===== config.mk =====
export PLATFORM = asap7
export DESIGN_NAME = load_align_unit_flat
export DESIGN_NICKNAME = d
export VERILOG_FILES = /design/src/rtl/load_align_unit_if.sv /design/src/rtl/load_align_unit.sv /design/src/flat_wrapper.sv
export SDC_FILE = /design/constraint.sdc
export NUM_CORES = 1
export LEC_CHECK = 0
export ABC_AREA = 1
export BUFFER_PORTS_ARGS = -buffer_cell BUFx2_ASAP7_75t_R
export CORE_UTILIZATION = 50
export CORNER = BC
export CTS_CLUSTER_SIZE = 30
export DETAILED_ROUTE_END_ITERATION = 12
export PLACE_DENSITY = 0.9
export SLEW_MARGIN = 0
export SYNTH_ARGS = -nofsm -noshare
export SYNTH_HDL_FRONTEND = slang
export SYNTH_SLANG_ARGS = --single-unit
export TNS_END_PERCENT = 20

===== constraint.sdc =====
# times in ps, capacitances in fF
create_clock -name Clk -period 185 [get_ports Clk]
set_input_delay 37 -clock Clk [delete_from_list [all_inputs] [get_ports Clk]]
set_output_delay 37 -clock Clk [all_outputs]
set_load 0.5 [all_outputs]

===== src/rtl/load_align_unit_if.sv =====
// Signal bundle between the load align unit and its environment.
// The environment is the pipeline plus data memory. It drives the master side, and the unit is the slave.
interface load_align_unit_if;
   logic        ld_valid;
   logic        ld_ready;
   logic [31:0] ld_addr;
   logic [1:0]  ld_size;
   logic        ld_unsigned;

   logic        mem_req;
   logic [31:0] mem_addr;
   logic        mem_gnt;
   logic        mem_rvalid;
   logic [31:0] mem_rdata;

   logic        wb_valid;
   logic [31:0] wb_data;
   logic        misalign;
   logic        err;
   logic        busy;

   modport master (
      output ld_valid, ld_addr, ld_size, ld_unsigned,
      output mem_gnt, mem_rvalid, mem_rdata,
      input  ld_ready, mem_req, mem_addr,
      input  wb_valid, wb_data, misalign, err, busy
   );

   modport slave (
      input  ld_valid, ld_addr, ld_size, ld_unsigned,
      input  mem_gnt, mem_rvalid, mem_rdata,
      output ld_ready, mem_req, mem_addr,
      output wb_valid, wb_data, misalign, err, busy
   );
endinterface


===== src/rtl/load_align_unit.sv =====
// MEM-stage load front end. It issues one word-aligned read at a time and selects the
// addressed byte or halfword lane. It then sign- or zero-extends that lane for writeback.
module load_align_unit #(
   parameter bit          BIG_ENDIAN  = 1'b0,
   parameter int unsigned MEM_TIMEOUT = 255
) (
   input logic              Clk,
   input logic              Rst,
   load_align_unit_if.slave bus
);

   typedef enum logic [1:0] {
      IDLE,
      REQ,
      WAIT_RSP,
      DONE
   } state_e;

   localparam logic [1:0] SZ_BYTE = 2'b00;
   localparam logic [1:0] SZ_HALF = 2'b01;
   localparam logic [1:0] SZ_WORD = 2'b10;
   localparam logic [7:0] TIMEOUT_LAST = 8'(MEM_TIMEOUT - 1);

   state_e      state_q, state_d;
   logic [1:0]  lane_q, lane_d;
   logic [1:0]  size_q, size_d;
   logic        uns_q, uns_d;
   logic [31:0] addr_q, addr_d;
   logic [7:0]  cnt_q, cnt_d;
   logic [31:0] data_q, data_d;
   logic        mis_q, mis_d;
   logic        err_q, err_d;

   logic        req_misaligned;
   logic [31:0] rdata_ext;

   function automatic logic [31:0] align_extend(input logic [31:0] rdata,
                                                input logic [1:0]  lane,
                                                input logic [1:0]  size,
                                                input logic        uns);
      logic [1:0]  byte_sel;
      logic [7:0]  b;
      logic [15:0] h;
      logic [31:0] r;
      // Big-endian lane 3-a is simply the bitwise inverse of a 2-bit lane index.
      byte_sel = BIG_ENDIAN ? ~lane : lane;
      case (byte_sel)
         2'd0:    b = rdata[7:0];
         2'd1:    b = rdata[15:8];
         2'd2:    b = rdata[23:16];
         default: b = rdata[31:24];
      endcase
      h = (lane[1] ^ BIG_ENDIAN) ? rdata[31:16] : rdata[15:0];
      case (size)
         SZ_BYTE: r = {{24{b[7] & ~uns}}, b};
         SZ_HALF: r = {{16{h[15] & ~uns}}, h};
         default: r = rdata;
      endcase
      return r;
   endfunction

   assign req_misaligned = (bus.ld_size == 2'b11)
                         | ((bus.ld_size == SZ_HALF) & bus.ld_addr[0])
                         | ((bus.ld_size == SZ_WORD) & (bus.ld_addr[1:0] != 2'b00));

   assign rdata_ext = align_extend(bus.mem_rdata, lane_q, size_q, uns_q);

   // NOTE: every state register updates with <= so all flops see the pre-edge values of each other.
   always_ff @(posedge Clk) begin
      if (Rst) begin
         state_q <= IDLE;
         lane_q  <= 2'b00;
         size_q  <= 2'b00;
         uns_q   <= 1'b0;
         addr_q  <= '0;
         cnt_q   <= '0;
         data_q  <= '0;
         mis_q   <= 1'b0;
         err_q   <= 1'b0;
      end else begin
         state_q <= state_d;
         lane_q  <= lane_d;
         size_q  <= size_d;
         uns_q   <= uns_d;
         addr_q  <= addr_d;
         cnt_q   <= cnt_d;
         data_q  <= data_d;
         mis_q   <= mis_d;
         err_q   <= err_d;
      end
   end

   // NOTE: every next-state signal is given a hold default first so no path can infer a latch.
   always_comb begin
      state_d = state_q;
      lane_d  = lane_q;
      size_d  = size_q;
      uns_d   = uns_q;
      addr_d  = addr_q;
      cnt_d   = cnt_q;
      data_d  = data_q;
      mis_d   = mis_q;
      err_d   = err_q;

      case (state_q)
         IDLE: begin
            if (bus.ld_valid) begin
               lane_d = bus.ld_addr[1:0];
               size_d = bus.ld_size;
               uns_d  = bus.ld_unsigned;
               if (req_misaligned) begin
                  state_d = DONE;
                  mis_d   = 1'b1;
                  data_d  = '0;
               end else begin
                  state_d = REQ;
                  addr_d  = {bus.ld_addr[31:2], 2'b00};
               end
            end
         end
         REQ: begin
            if (bus.mem_gnt) begin
               cnt_d = '0;
               if (bus.mem_rvalid) begin
                  data_d  = rdata_ext;
                  state_d = DONE;
               end else begin
                  state_d = WAIT_RSP;
               end
            end
         end
         WAIT_RSP: begin
            // A response landing on the final wait cycle beats the timeout.
            if (bus.mem_rvalid) begin
               data_d  = rdata_ext;
               state_d = DONE;
            end else if (cnt_q == TIMEOUT_LAST) begin
               err_d   = 1'b1;
               data_d  = '0;
               state_d = DONE;
            end else begin
               cnt_d = cnt_q + 8'd1;
            end
         end
         DONE: begin
            state_d = IDLE;
            cnt_d   = '0;
            data_d  = '0;
            mis_d   = 1'b0;
            err_d   = 1'b0;
         end
         default: state_d = IDLE;
      endcase
   end

   assign bus.ld_ready = (state_q == IDLE);
   assign bus.busy     = (state_q != IDLE);
   assign bus.mem_req  = (state_q == REQ);
   assign bus.mem_addr = addr_q;
   assign bus.wb_valid = (state_q == DONE);
   assign bus.wb_data  = data_q;
   assign bus.misalign = mis_q;
   assign bus.err      = err_q;

endmodule


===== src/flat_wrapper.sv =====
// flat-port wrapper written by rule: the top's interface ports become plain ports
module load_align_unit_flat 
#(
   parameter bit          BIG_ENDIAN  = 1'b0,
   parameter int unsigned MEM_TIMEOUT = 255
)
  (Clk, Rst, bus_ld_valid, bus_ld_addr, bus_ld_size, bus_ld_unsigned, bus_mem_gnt, bus_mem_rvalid, bus_mem_rdata, bus_ld_ready, bus_mem_req, bus_mem_addr, bus_wb_valid, bus_wb_data, bus_misalign, bus_err, bus_busy);
  load_align_unit_if bus_i ();
  input logic Clk;
  input logic Rst;
  input wire logic [$bits(bus_i.ld_valid)-1:0] bus_ld_valid;
  input wire logic [$bits(bus_i.ld_addr)-1:0] bus_ld_addr;
  input wire logic [$bits(bus_i.ld_size)-1:0] bus_ld_size;
  input wire logic [$bits(bus_i.ld_unsigned)-1:0] bus_ld_unsigned;
  input wire logic [$bits(bus_i.mem_gnt)-1:0] bus_mem_gnt;
  input wire logic [$bits(bus_i.mem_rvalid)-1:0] bus_mem_rvalid;
  input wire logic [$bits(bus_i.mem_rdata)-1:0] bus_mem_rdata;
  output wire logic [$bits(bus_i.ld_ready)-1:0] bus_ld_ready;
  output wire logic [$bits(bus_i.mem_req)-1:0] bus_mem_req;
  output wire logic [$bits(bus_i.mem_addr)-1:0] bus_mem_addr;
  output wire logic [$bits(bus_i.wb_valid)-1:0] bus_wb_valid;
  output wire logic [$bits(bus_i.wb_data)-1:0] bus_wb_data;
  output wire logic [$bits(bus_i.misalign)-1:0] bus_misalign;
  output wire logic [$bits(bus_i.err)-1:0] bus_err;
  output wire logic [$bits(bus_i.busy)-1:0] bus_busy;
  assign bus_i.ld_valid = bus_ld_valid;
  assign bus_i.ld_addr = bus_ld_addr;
  assign bus_i.ld_size = bus_ld_size;
  assign bus_i.ld_unsigned = bus_ld_unsigned;
  assign bus_i.mem_gnt = bus_mem_gnt;
  assign bus_i.mem_rvalid = bus_mem_rvalid;
  assign bus_i.mem_rdata = bus_mem_rdata;
  assign bus_ld_ready = bus_i.ld_ready;
  assign bus_mem_req = bus_i.mem_req;
  assign bus_mem_addr = bus_i.mem_addr;
  assign bus_wb_valid = bus_i.wb_valid;
  assign bus_wb_data = bus_i.wb_data;
  assign bus_misalign = bus_i.misalign;
  assign bus_err = bus_i.err;
  assign bus_busy = bus_i.busy;
  load_align_unit #(.BIG_ENDIAN(BIG_ENDIAN), .MEM_TIMEOUT(MEM_TIMEOUT)) u_core (.Clk(Clk), .Rst(Rst), .bus(bus_i));
endmodule

==> impl_metrics.toml, run 1 <==
[outcome]
result_of_the_run = "finished with violations"
violated_checks = "negative setup slack"

[critical_path]
worstReg2RegEnd = "u_core.bus.wb_data[18]"
worst-endpoint-required_ps = 221
cp_top_family = "buffers and inverters"
worst-path-stages = 10
cp.buffers_inverters = 4
cp.arrival_ps = 235
r2r-start = "u_core.state_q[1]"
critPathLaunchType = "flip-flop"
critPathKind = "reg2reg"
setup.worst_path.end_class = "flip-flop"
timing.critical_path.mode_cell = "BUFx6f"
timing.reg2reg.setup_slack_ps = -14
worst_path_largest_cell_delay_ps = 40
slowest_stage = "DFFHQNx1"
crit_path_cell_trace = "BUFx6f -> BUFx6f -> INVx4 -> NOR2x2 -> AOI22x1 -> OAI21x1 -> NOR3x1 -> BUFx6f -> NAND2x1 -> AOI21x1"
cp_max_fo = 16
r2r.worst_path.cells = 10

[clocking]
clkTransAtPathRegs_ps = 21
tritoncts_clock_tree = "done"
cts_max_path_buffers = 2
cts.sink_count = 79
cts_inserted_buffers = 9
clk-insertion-delay-late_ps = 49
cts.root.buffer_cell = "BUFx4"
h_tree_levels = 3

[layout]
fillerInstances = 732
num_antenna_cells = 0
mostFrequentLayoutCells = "142 x BUFx2, 95 x INVx1, 94 x NAND2x1"
mostFrequentLayoutCell = "BUFx2"
finish.cell_count_without_fillers = 905
layout-area-overhead-vs-synth_pct = 26.3
final_nets = 884
drive_gt1_frac = 0.427

[power_and_ir_drop]
power.switching_fraction = 0.398
power_frac_comb = 0.504
p_seq_frac = 0.318
clock_power_share = 0.178
power.static_leakage_nw = 62.2
pwr_density_cell_nw_per_um2 = 26400
power.net_switching_mw = 0.980
power_report.internal_total_mw = 1.48
vdd.ir_drop.worst_v = 0.00695

[timing]
whs_ps = 4.42
final.setup.tns_ps = -376
layout_worst_path_cycle_share = 1.08
fmax_ghz = 5.02
timing.final.crit_period_ps = 199
clock_skew_ps = 3.64
finalWorstSetupSlack_ps = -14.3
rsz_0062_raised_after_global_routing = "yes"
timing_max_transition_violations_final = 0
final-hold-violation-count = 0
setup_violations = 38
worst_pin_slew_ps = 139
relSlewSlack = 0.564

[global_route]
grt.m4_usage = 0.0506
grt_overflow = 0
pin_count_of_the_biggest_net_entering_global_routing = 39
groute.layer.m3.usage = 0.204
use_m2 = 0.226
grt_pass1_vias = 5714
grt_most_used_layer = "M2"
first_pass_grt_wire_length_microns = 2660
gr-usage-all-layers = 0.105

[placed_design]
place.detailed.hpwl_microns = 1270
dp.cells = 871
io_buffer_count = 139
finalWeightedCongestion = 0.585

[route]
route.antenna.remaining_nets = 0
first_pass_iters = 4
route.detailed.vias_per_inst = 6.67
drt_iter0_markers = 108
remaining_drcs = 0
route.vias.total = 6038
wl_per_cell_microns = 1.87
drt_wl_total_microns = 1690

[worst_hold_path]
worstHoldStart = "bus_ld_size[1]"
hold_depth = 2
worst_hold_path.endpoint = "u_core.size_q[1]"
worst_hold_path_class = "in2reg"

[run]
maxCapViolations = 0

[logic_synthesis]
yosysWarningCount = 1
synth_sequential_area_ratio = 0.312
synth_cell_type_count = 32
syn-cell-area_sq_um = 73.9
netlist_instances = 630
yosys_register_bits = 79
synth.avg_cell_area_sq_um = 0.117

[floorplanning]
boundaryPins = 142
initial_standard_cell_utilization_of_the_core = 0.515
core_sq_um = 144
dieWidth_microns = 14.2
rows = 44
die_y_microns = 14.2
area_enclosed_by_the_die_boundary_sq_um = 201
[how the worst max path moves through the flow]
stage                      start                      to  slack [ps]
2_1_floorplan   u_core.size_q[0]  u_core.bus.wb_data[24]         -13
3_3_place_gp   u_core.state_q[1]  u_core.bus.wb_data[15]          -2
3_5_place_dp   u_core.state_q[1]  u_core.bus.wb_data[15]          -7
4_1_cts        u_core.state_q[0]            bus_wb_valid         -12
5_1_grt        u_core.state_q[1]  u_core.bus.wb_data[18]         -21
6_report       u_core.state_q[1]  u_core.bus.wb_data[18]         -14
[cell families (layout without fill, tap and decap cells)]
family,Yosys count,count (layout),synth area share
simple gates,207,207,0.267
compound gates,192,192,0.291
flops,79,79,0.312
buf+inv,148,334,0.123
other cells,1,2,0.000592
xor+xnor,3,3,0.00651
[area by class of cell]
class,instances,area [sq um],area share
multi-input cells,402,42.7,0.457
flip-flops and latches,79,23.1,0.247
repair buffers,214,18.4,0.197
inverters,104,4.93,0.0528
well taps,88,2.57,0.0275
clock buffers,11,1.22,0.0131
clock inverters,5,0.496,0.00531
tie cells,2,0.0875,0.000937
[power groups by stage]
stage / clock network, mW / logic [mW] / registers [mW]
floorplan: 0 / 0.893 / 0.804
global placement: 0 / 1.11 / 0.809
detailed placement: 0 / 1.11 / 0.810
CTS: 0.441 / 1.21 / 0.784
global route: 0.462 / 1.29 / 0.786
finish: 0.439 / 1.24 / 0.783
[sequential cells by signal, summed over array words and instances (netlist names)]
register and flops:
u_core.cnt_q 8, u_core.state_q 2, u_core.uns_q 1, u_core.size_q 2, u_core.bus.wb_data 32, u_core.bus.mem_addr 30
u_core.lane_q 2, u_core.bus.misalign 1, u_core.bus.err 1
[cell usage after synthesis]
cell / number / area share
AND2x4: 1 / 0.0020
BUFx2: 32 / 0.032
DFFHQNx1: 79 / 0.31
OAI21x1: 39 / 0.062
AND4x1: 1 / 0.0014
NOR2x2: 3 / 0.0059
OA211x2: 31 / 0.049
NOR3x1: 1 / 0.0022
OR3x1: 2 / 0.0024
NAND2x2: 12 / 0.024
NAND2x1: 106 / 0.13
OA21x2: 26 / 0.036
TIELOx1: 1 / 0.00059
INVx4: 3 / 0.0035
BUFx6f: 6 / 0.012
BUFx12f: 3 / 0.011
XOR2x2: 3 / 0.0065
NAND3x1: 2 / 0.0043
BUFx3: 3 / 0.0035
AO21x1: 23 / 0.027
INVx5: 2 / 0.0028
AOI22x1: 6 / 0.012
AND3x2: 1 / 0.0014
INVx1: 96 / 0.057
INVx3: 2 / 0.0020
AND2x2: 16 / 0.019
NOR2x1: 27 / 0.032
AND3x1: 4 / 0.0047
AOI21x1: 67 / 0.11
OR4x1: 30 / 0.041
OR2x2: 1 / 0.0012
INVx2: 1 / 0.00079
[metrics by stage]
| step | worst slack (ps) | cell area [sq um] | util | total power, mW |
|---|---|---|---|---|
| 4_1_cts | -11.8 | 92.3 | 0.642 | 2.43 |
| 3_5_place_dp | -6.59 | 88.4 | 0.615 | 1.92 |
| 6_report | -14.3 | 93.4 | 0.650 | 2.46 |
| 5_1_grt | -20.5 | 93.4 | 0.650 | 2.54 |
| 2_1_floorplan | -12.7 | 74.1 | - | 1.70 |
| 3_3_place_gp | -1.91 | 88.4 | 0.615 | 1.92 |
[per-layer routing]
metal / vias up / part of all wire / routed length (microns)
M6: 4 / 0 / 0
M2: 3119 / 0.35 / 589
M3: 418 / 0.47 / 800
M4: 86 / 0.14 / 234
M1: 2407 / - / -
M7: - / 0.00059 / 1
M5: 4 / 0.037 / 63
[what timing repair did]
action / in CTS / in global routing
gates resized for setup: 29 / 9
cloned: 1 / 0
pin swaps: 4 / 5
hold buffers: 1 / 2
setup endpoints to repair: 34 / 46
hold endpoints to repair: 1 / 2
setup buffers: 7 / 7
(Power assumes the default switching activity.)
==> inputs of run 2 (changes only) <==
REMOVE_ABC_BUFFERS = 1   (was default)
==> impl_metrics.toml, run 2 (synthesized netlist as in run 1, its figures left out) <==
[outcome]
result_of_the_run = "finished with violations"
violated_checks = "negative setup slack"

[floorplanning]
dieWidth_microns = 14.2
die_y_microns = 14.2
core_sq_um = 144
rows = 44
initial_standard_cell_utilization_of_the_core = 0.515
boundaryPins = 142
area_enclosed_by_the_die_boundary_sq_um = 201

[placed_design]
finalWeightedCongestion = 0.586
dp.cells = 872
place_area_sq_um = 88.4
preCtsSetupSlack_ps = -9.44
place.detailed.hpwl_microns = 1250
io_buffer_count = 139

[route]
first_pass_iters = 4
drt_wl_total_microns = 1650
wl_per_cell_microns = 1.84
route.vias.total = 5906
drt_iter0_markers = 96
route.detailed.vias_per_inst = 6.58
route.antenna.remaining_nets = 0
remaining_drcs = 0

[global_route]
grt_pass1_vias = 5640
first_pass_grt_wire_length_microns = 2640
gr-usage-all-layers = 0.104
grt_overflow = 0
pin_count_of_the_biggest_net_entering_global_routing = 41

[power_and_ir_drop]
pwr_density_cell_nw_per_um2 = 27800
power_mw = 2.59
vdd.ir_drop.worst_v = 0.00749
power.static_leakage_nw = 62.1

[critical_path]
r2r-start = "u_core.state_q[1]"
cp.arrival_ps = 232
setup.worst_path.end_class = "flip-flop"
cp_max_fo = 8
worst-endpoint-required_ps = 223
worstReg2RegEnd = "u_core.bus.wb_data[18]"
r2r.worst_path.cells = 10
timing.reg2reg.setup_slack_ps = -9
critPathLaunchType = "flip-flop"
critPathKind = "reg2reg"

[clocking]
tritoncts_clock_tree = "done"
h_tree_levels = 3
cts_max_path_buffers = 2
cts_inserted_buffers = 9
cts.sink_count = 79
clkTransAtPathRegs_ps = 21
clk-insertion-delay-late_ps = 49
cts.root.buffer_cell = "BUFx4"

[timing]
finalWorstSetupSlack_ps = -9.11
relSlewSlack = 0.786
rsz_0062_raised_after_global_routing = "yes"
fmax_ghz = 5.15
timing_max_transition_violations_final = 0
worst_pin_slew_ps = 68.4
layout_worst_path_cycle_share = 1.05
clock_skew_ps = 3.63
setup_violations = 36
timing.final.crit_period_ps = 194
final-hold-violation-count = 0

[layout]
final_nets = 876
post-route-util = 0.648
regArea_sq_um = 23.1
drive_gt1_frac = 0.412
num_antenna_cells = 0
mostFrequentLayoutCells = "137 x BUFx2, 102 x NAND2x1, 95 x INVx1"
fillerInstances = 699
mostFrequentLayoutCell = "BUFx2"
finish.cell_count_without_fillers = 897
layout.cell_area.non_filler_sq_um = 93.1
layout-area-overhead-vs-synth_pct = 25.9
multi_input_area_sq_um = 42.1
largest_register_ff_count = 32

[worst_hold_path]
worst_hold_path_class = "in2reg"
worstHoldStart = "bus_ld_addr[1]"
hold_depth = 2
worst_hold_path.endpoint = "u_core.lane_q[1]"

[run]
maxCapViolations = 0
-- run 2: worst max-delay path by stage --
stage	to	from	slack, ps
after floorplan	u_core.bus.wb_data[0]	u_core.state_q[1]	-102
after global placement	u_core.bus.wb_data[15]	u_core.state_q[0]	-6
after detailed placement	u_core.bus.wb_data[15]	u_core.state_q[0]	-9
after CTS	u_core.bus.wb_data[26]	u_core.state_q[0]	-6
after global routing	u_core.bus.wb_data[30]	u_core.state_q[0]	-14
final	u_core.bus.wb_data[18]	u_core.state_q[1]	-9
-- run 2: power breakdown --
part	switching, mW	internal (mW)
Clock	0.253	0.344
Combinational	0.676	0.530
Sequential	0.0289	0.754
-- run 2: repair_timing --
item                                   4_1_cts  5_1_grt
setup buffers                                6        1
hold buffers                                 0        1
setup endpoints to repair                   35       40
pin swaps                                    3        3
cloned                                       1        0
gates resized for setup                     24        7
endpoints found under the hold margin        0        1
-- run 2: metal layers --
metal / part of all wire / up-vias / global-route usage / routed length [microns]
M4: 0.18 / 57 / 0.0626 / 292
M1: - / 2391 / - / -
M2: 0.34 / 3049 / 0.219 / 557
M5: 0.028 / 0 / 0.0313 / 47
M3: 0.46 / 409 / 0.197 / 752
M7: 0 / - / 0 / 0
M6: 0 / 0 / 0 / 0
-- run 2: through the flow --
stage	TNS, ps	hold WS, ps
floorplan	-5301	31.7
global placement	-95.5	46.7
detailed placement	-201	47.4
CTS	-162	0.492
global route	-418	0.943
finish	-193	2.62
-- run 2: layout make-up --
type	instances	area share
Timing Repair Buffer	206	0.191
Clock buffer	13	0.0243
Tap cell	88	0.0276
Multi-Input combinational cell	402	0.452
Inverter	104	0.0529
Sequential cell	79	0.248
Tie cell	2	0.000940
Clock inverter	3	0.00313
-- run 2: worst max-delay path, cell delays in order, from the launching register on --
cell and delay [ps]:
DFFHQNx1 40, BUFx6f 17, BUFx6f 14, NOR2x2 9, OAI21x1 12, OAI21x1 20, NOR2x2 16, INVx5 14
BUFx12f 17, NAND2x1 9, AOI21x1 8
==> inputs of run 3 (changes only) <==
ABC_AREA = default   (was 1)
CORE_UTILIZATION = 49   (was 50)
==> impl_metrics.toml, run 3 <==
[outcome]
result_of_the_run = "finished with violations"
violated_checks = "negative setup slack"

[logic_synthesis]
synth_cell_type_count = 32
netlist_instances = 519
synth.avg_cell_area_sq_um = 0.124
syn-cell-area_sq_um = 64.5
netlist.area_leader.share = 0.357
post_synth_arst_share = 0
yosysWarningCount = 1
most_area_hungry_cell_type_in_the_yosys_netlist = "DFFHQNx1"
synth_top_cells_by_count = "79 x DFFHQNx1, 74 x INVx1, 49 x OA211x2"
synth.most_common_cell = "DFFHQNx1"
yosys_register_bits = 79
yosys-top-cells-area = "DFFHQNx1 36%, OA211x2 8.9%, NAND2x1 5.7%"
synth_sequential_area_ratio = 0.357
primary_ff_master_synth = "DFFHQNx1"

[power_and_ir_drop]
clock_power_share = 0.218
power.switching_fraction = 0.313
p_seq_frac = 0.351
vdd.ir_drop.worst_v = 0.00807
pwr_density_cell_nw_per_um2 = 28200
power.net_switching_mw = 0.730
power_report.internal_total_mw = 1.60
power.static_leakage_nw = 53.3
power_frac_comb = 0.431

[global_route]
first_pass_grt_wire_length_microns = 2630
grt_overflow = 0
pin_count_of_the_biggest_net_entering_global_routing = 31
grt_pass1_vias = 5535
gr-usage-all-layers = 0.114

[clocking]
clk-insertion-delay-late_ps = 48
cts_max_path_buffers = 2
cts.root.buffer_cell = "BUFx4"
tritoncts_clock_tree = "done"
clkTransAtPathRegs_ps = 19
postCtsHoldBufs = 0
h_tree_levels = 3
cts_inserted_buffers = 9
cts.sink_count = 79

[critical_path]
cp.arrival_ps = 238
critPathKind = "reg2reg"
worst-endpoint-required_ps = 225
critPathLaunchType = "flip-flop"
setup.worst_path.end_class = "flip-flop"
cp_max_fo = 9

[route]
wl_per_cell_microns = 2.15
route.antenna.remaining_nets = 0
m3RoutedLength_microns = 787
remaining_drcs = 0
route.detailed.vias_per_inst = 7.54
first_pass_iters = 5
route.vias.total = 5874
drt_iter0_markers = 138
drt_wl_total_microns = 1680
m4WireLength_microns = 253
wl_m2_microns = 549

[run]
maxCapViolations = 0

[floorplanning]
initial_standard_cell_utilization_of_the_core = 0.499
boundaryPins = 142
dieWidth_microns = 13.5
area_enclosed_by_the_die_boundary_sq_um = 181
core_sq_um = 129
rows = 42
die_y_microns = 13.5

[layout]
final_nets = 762
fillerInstances = 646
finish.cell_count_without_fillers = 779
regArea_sq_um = 23.0
multi_input_area_sq_um = 34.7
largest_register_ff_count = 32
post-route-util = 0.640
layout-area-overhead-vs-synth_pct = 28.3
drive_gt1_frac = 0.529
mostFrequentLayoutCell = "BUFx2"
mostFrequentLayoutCells = "138 x BUFx2, 79 x DFFHQNx1, 73 x INVx1"
num_antenna_cells = 0

[timing]
finalWorstSetupSlack_ps = -12.6
final-hold-violation-count = 0
clock_skew_ps = 3.03
setup_violations = 55
relSlewSlack = 0.836
rsz_0062_raised_after_global_routing = "yes"
timing.final.crit_period_ps = 198
worst_pin_slew_ps = 52.4
fmax_ghz = 5.06
timing_max_transition_violations_final = 0
final.setup.tns_ps = -342
layout_worst_path_cycle_share = 1.07

[placed_design]
dp.cells = 756
finalWeightedCongestion = 0.602
place.detailed.hpwl_microns = 1270
io_buffer_count = 139
preCtsSetupSlack_ps = -15.4

[worst_hold_path]
worst_hold_path_class = "in2reg"
## run 3: changes by cell type in the layout (fill, tap and decap cells not counted), moves of 19 or more
| cell | change |
|---|---|
| AO221x1 | +25 |
| AND2x2 | +19 |
| AOI21x1 | -67 |
| OR4x1 | -27 |
| NAND2x1 | -61 |
| OAI21x1 | -30 |
| INVx1 | -22 |
## run 3: power groups by stage
| stage | registers, mW | logic [mW] | clock network (mW) |
|---|---|---|---|
| final | 0.819 | 1.00 | 0.508 |
| after CTS | 0.820 | 0.991 | 0.513 |
| after global routing | 0.823 | 1.04 | 0.534 |
| after detailed placement | 0.845 | 0.956 | 0 |
| after global placement | 0.843 | 0.941 | 0 |
| after floorplan | 0.864 | 0.603 | 0 |
## run 3: area by class of cell
class	instances	area share
tie	2	0.00106
inverter	75	0.0400
timing repair buffer	205	0.206
tap	84	0.0296
multi-input combinational	318	0.419
sequential	79	0.279
clock buffer	16	0.0257
## run 3: layer usage
| layer | GRT usage | share of wire | vias up |
|---|---|---|---|
| M1 | - | - | 2216 |
| M4 | 0.0347 | 0.15 | 115 |
| M5 | 0.0466 | 0.050 | 0 |
| M6 | 0 | 0 | 0 |
| M7 | 0 | 0 | - |
| M3 | 0.229 | 0.47 | 582 |
| M2 | 0.244 | 0.33 | 2961 |
## run 3: worst max-delay path, stage by stage (launching register included)
cell,delay (ps)
DFFHQNx1,47
BUFx3,17
NAND2x1,6
OA211x2,26
AO21x2,21
BUFx6f,15
NOR3x2,13
BUFx6f,18
AO33x2,23
## run 3: through the flow
| stage | hold slack (ps) | total power [mW] | instance area, sq um |
|---|---|---|---|
| after global placement | 40.7 | 1.78 | 79.4 |
| after global routing | 1.53 | 2.40 | 82.7 |
| after floorplan | 32.3 | 1.47 | 60.9 |
| final | 3.76 | 2.33 | 82.7 |
| after detailed placement | 41.0 | 1.80 | 79.4 |
| after CTS | 2.79 | 2.32 | 82.5 |
## run 3: repair_timing
item | 4_1_cts | 5_1_grt
gates cloned | 2 | 0
setup buffers | 4 | 1
endpoints found under the setup margin | 64 | 69
gates resized for setup | 14 | 2
pin swaps | 4 | 7
endpoints found under the hold margin | 0 | 0
## run 3: cells by family (layout without fill, tap and decap cells)
group,after synthesis,count (layout),synth area share
and+or+nand+nor,139,139,0.197
other,1,2,0.000679
AOI/OAI and AO/OA,178,178,0.335
xor gates and xnor gates,1,1,0.00249
DFF,79,79,0.357
buffers and inverters,121,296,0.107
## run 3: final timing paths
check / from / end / slack (ps) / depth (start not counted)
hold / removal: Rst / u_core.bus.err / 4 / 2
hold reg to reg: u_core.bus.err / u_core.bus.err / 41 / 1
setup reg to reg: u_core.state_q[0] / u_core.bus.wb_data[28] / -13 / 8
setup / recovery: u_core.state_q[0] / u_core.bus.wb_data[28] / -13 / 8
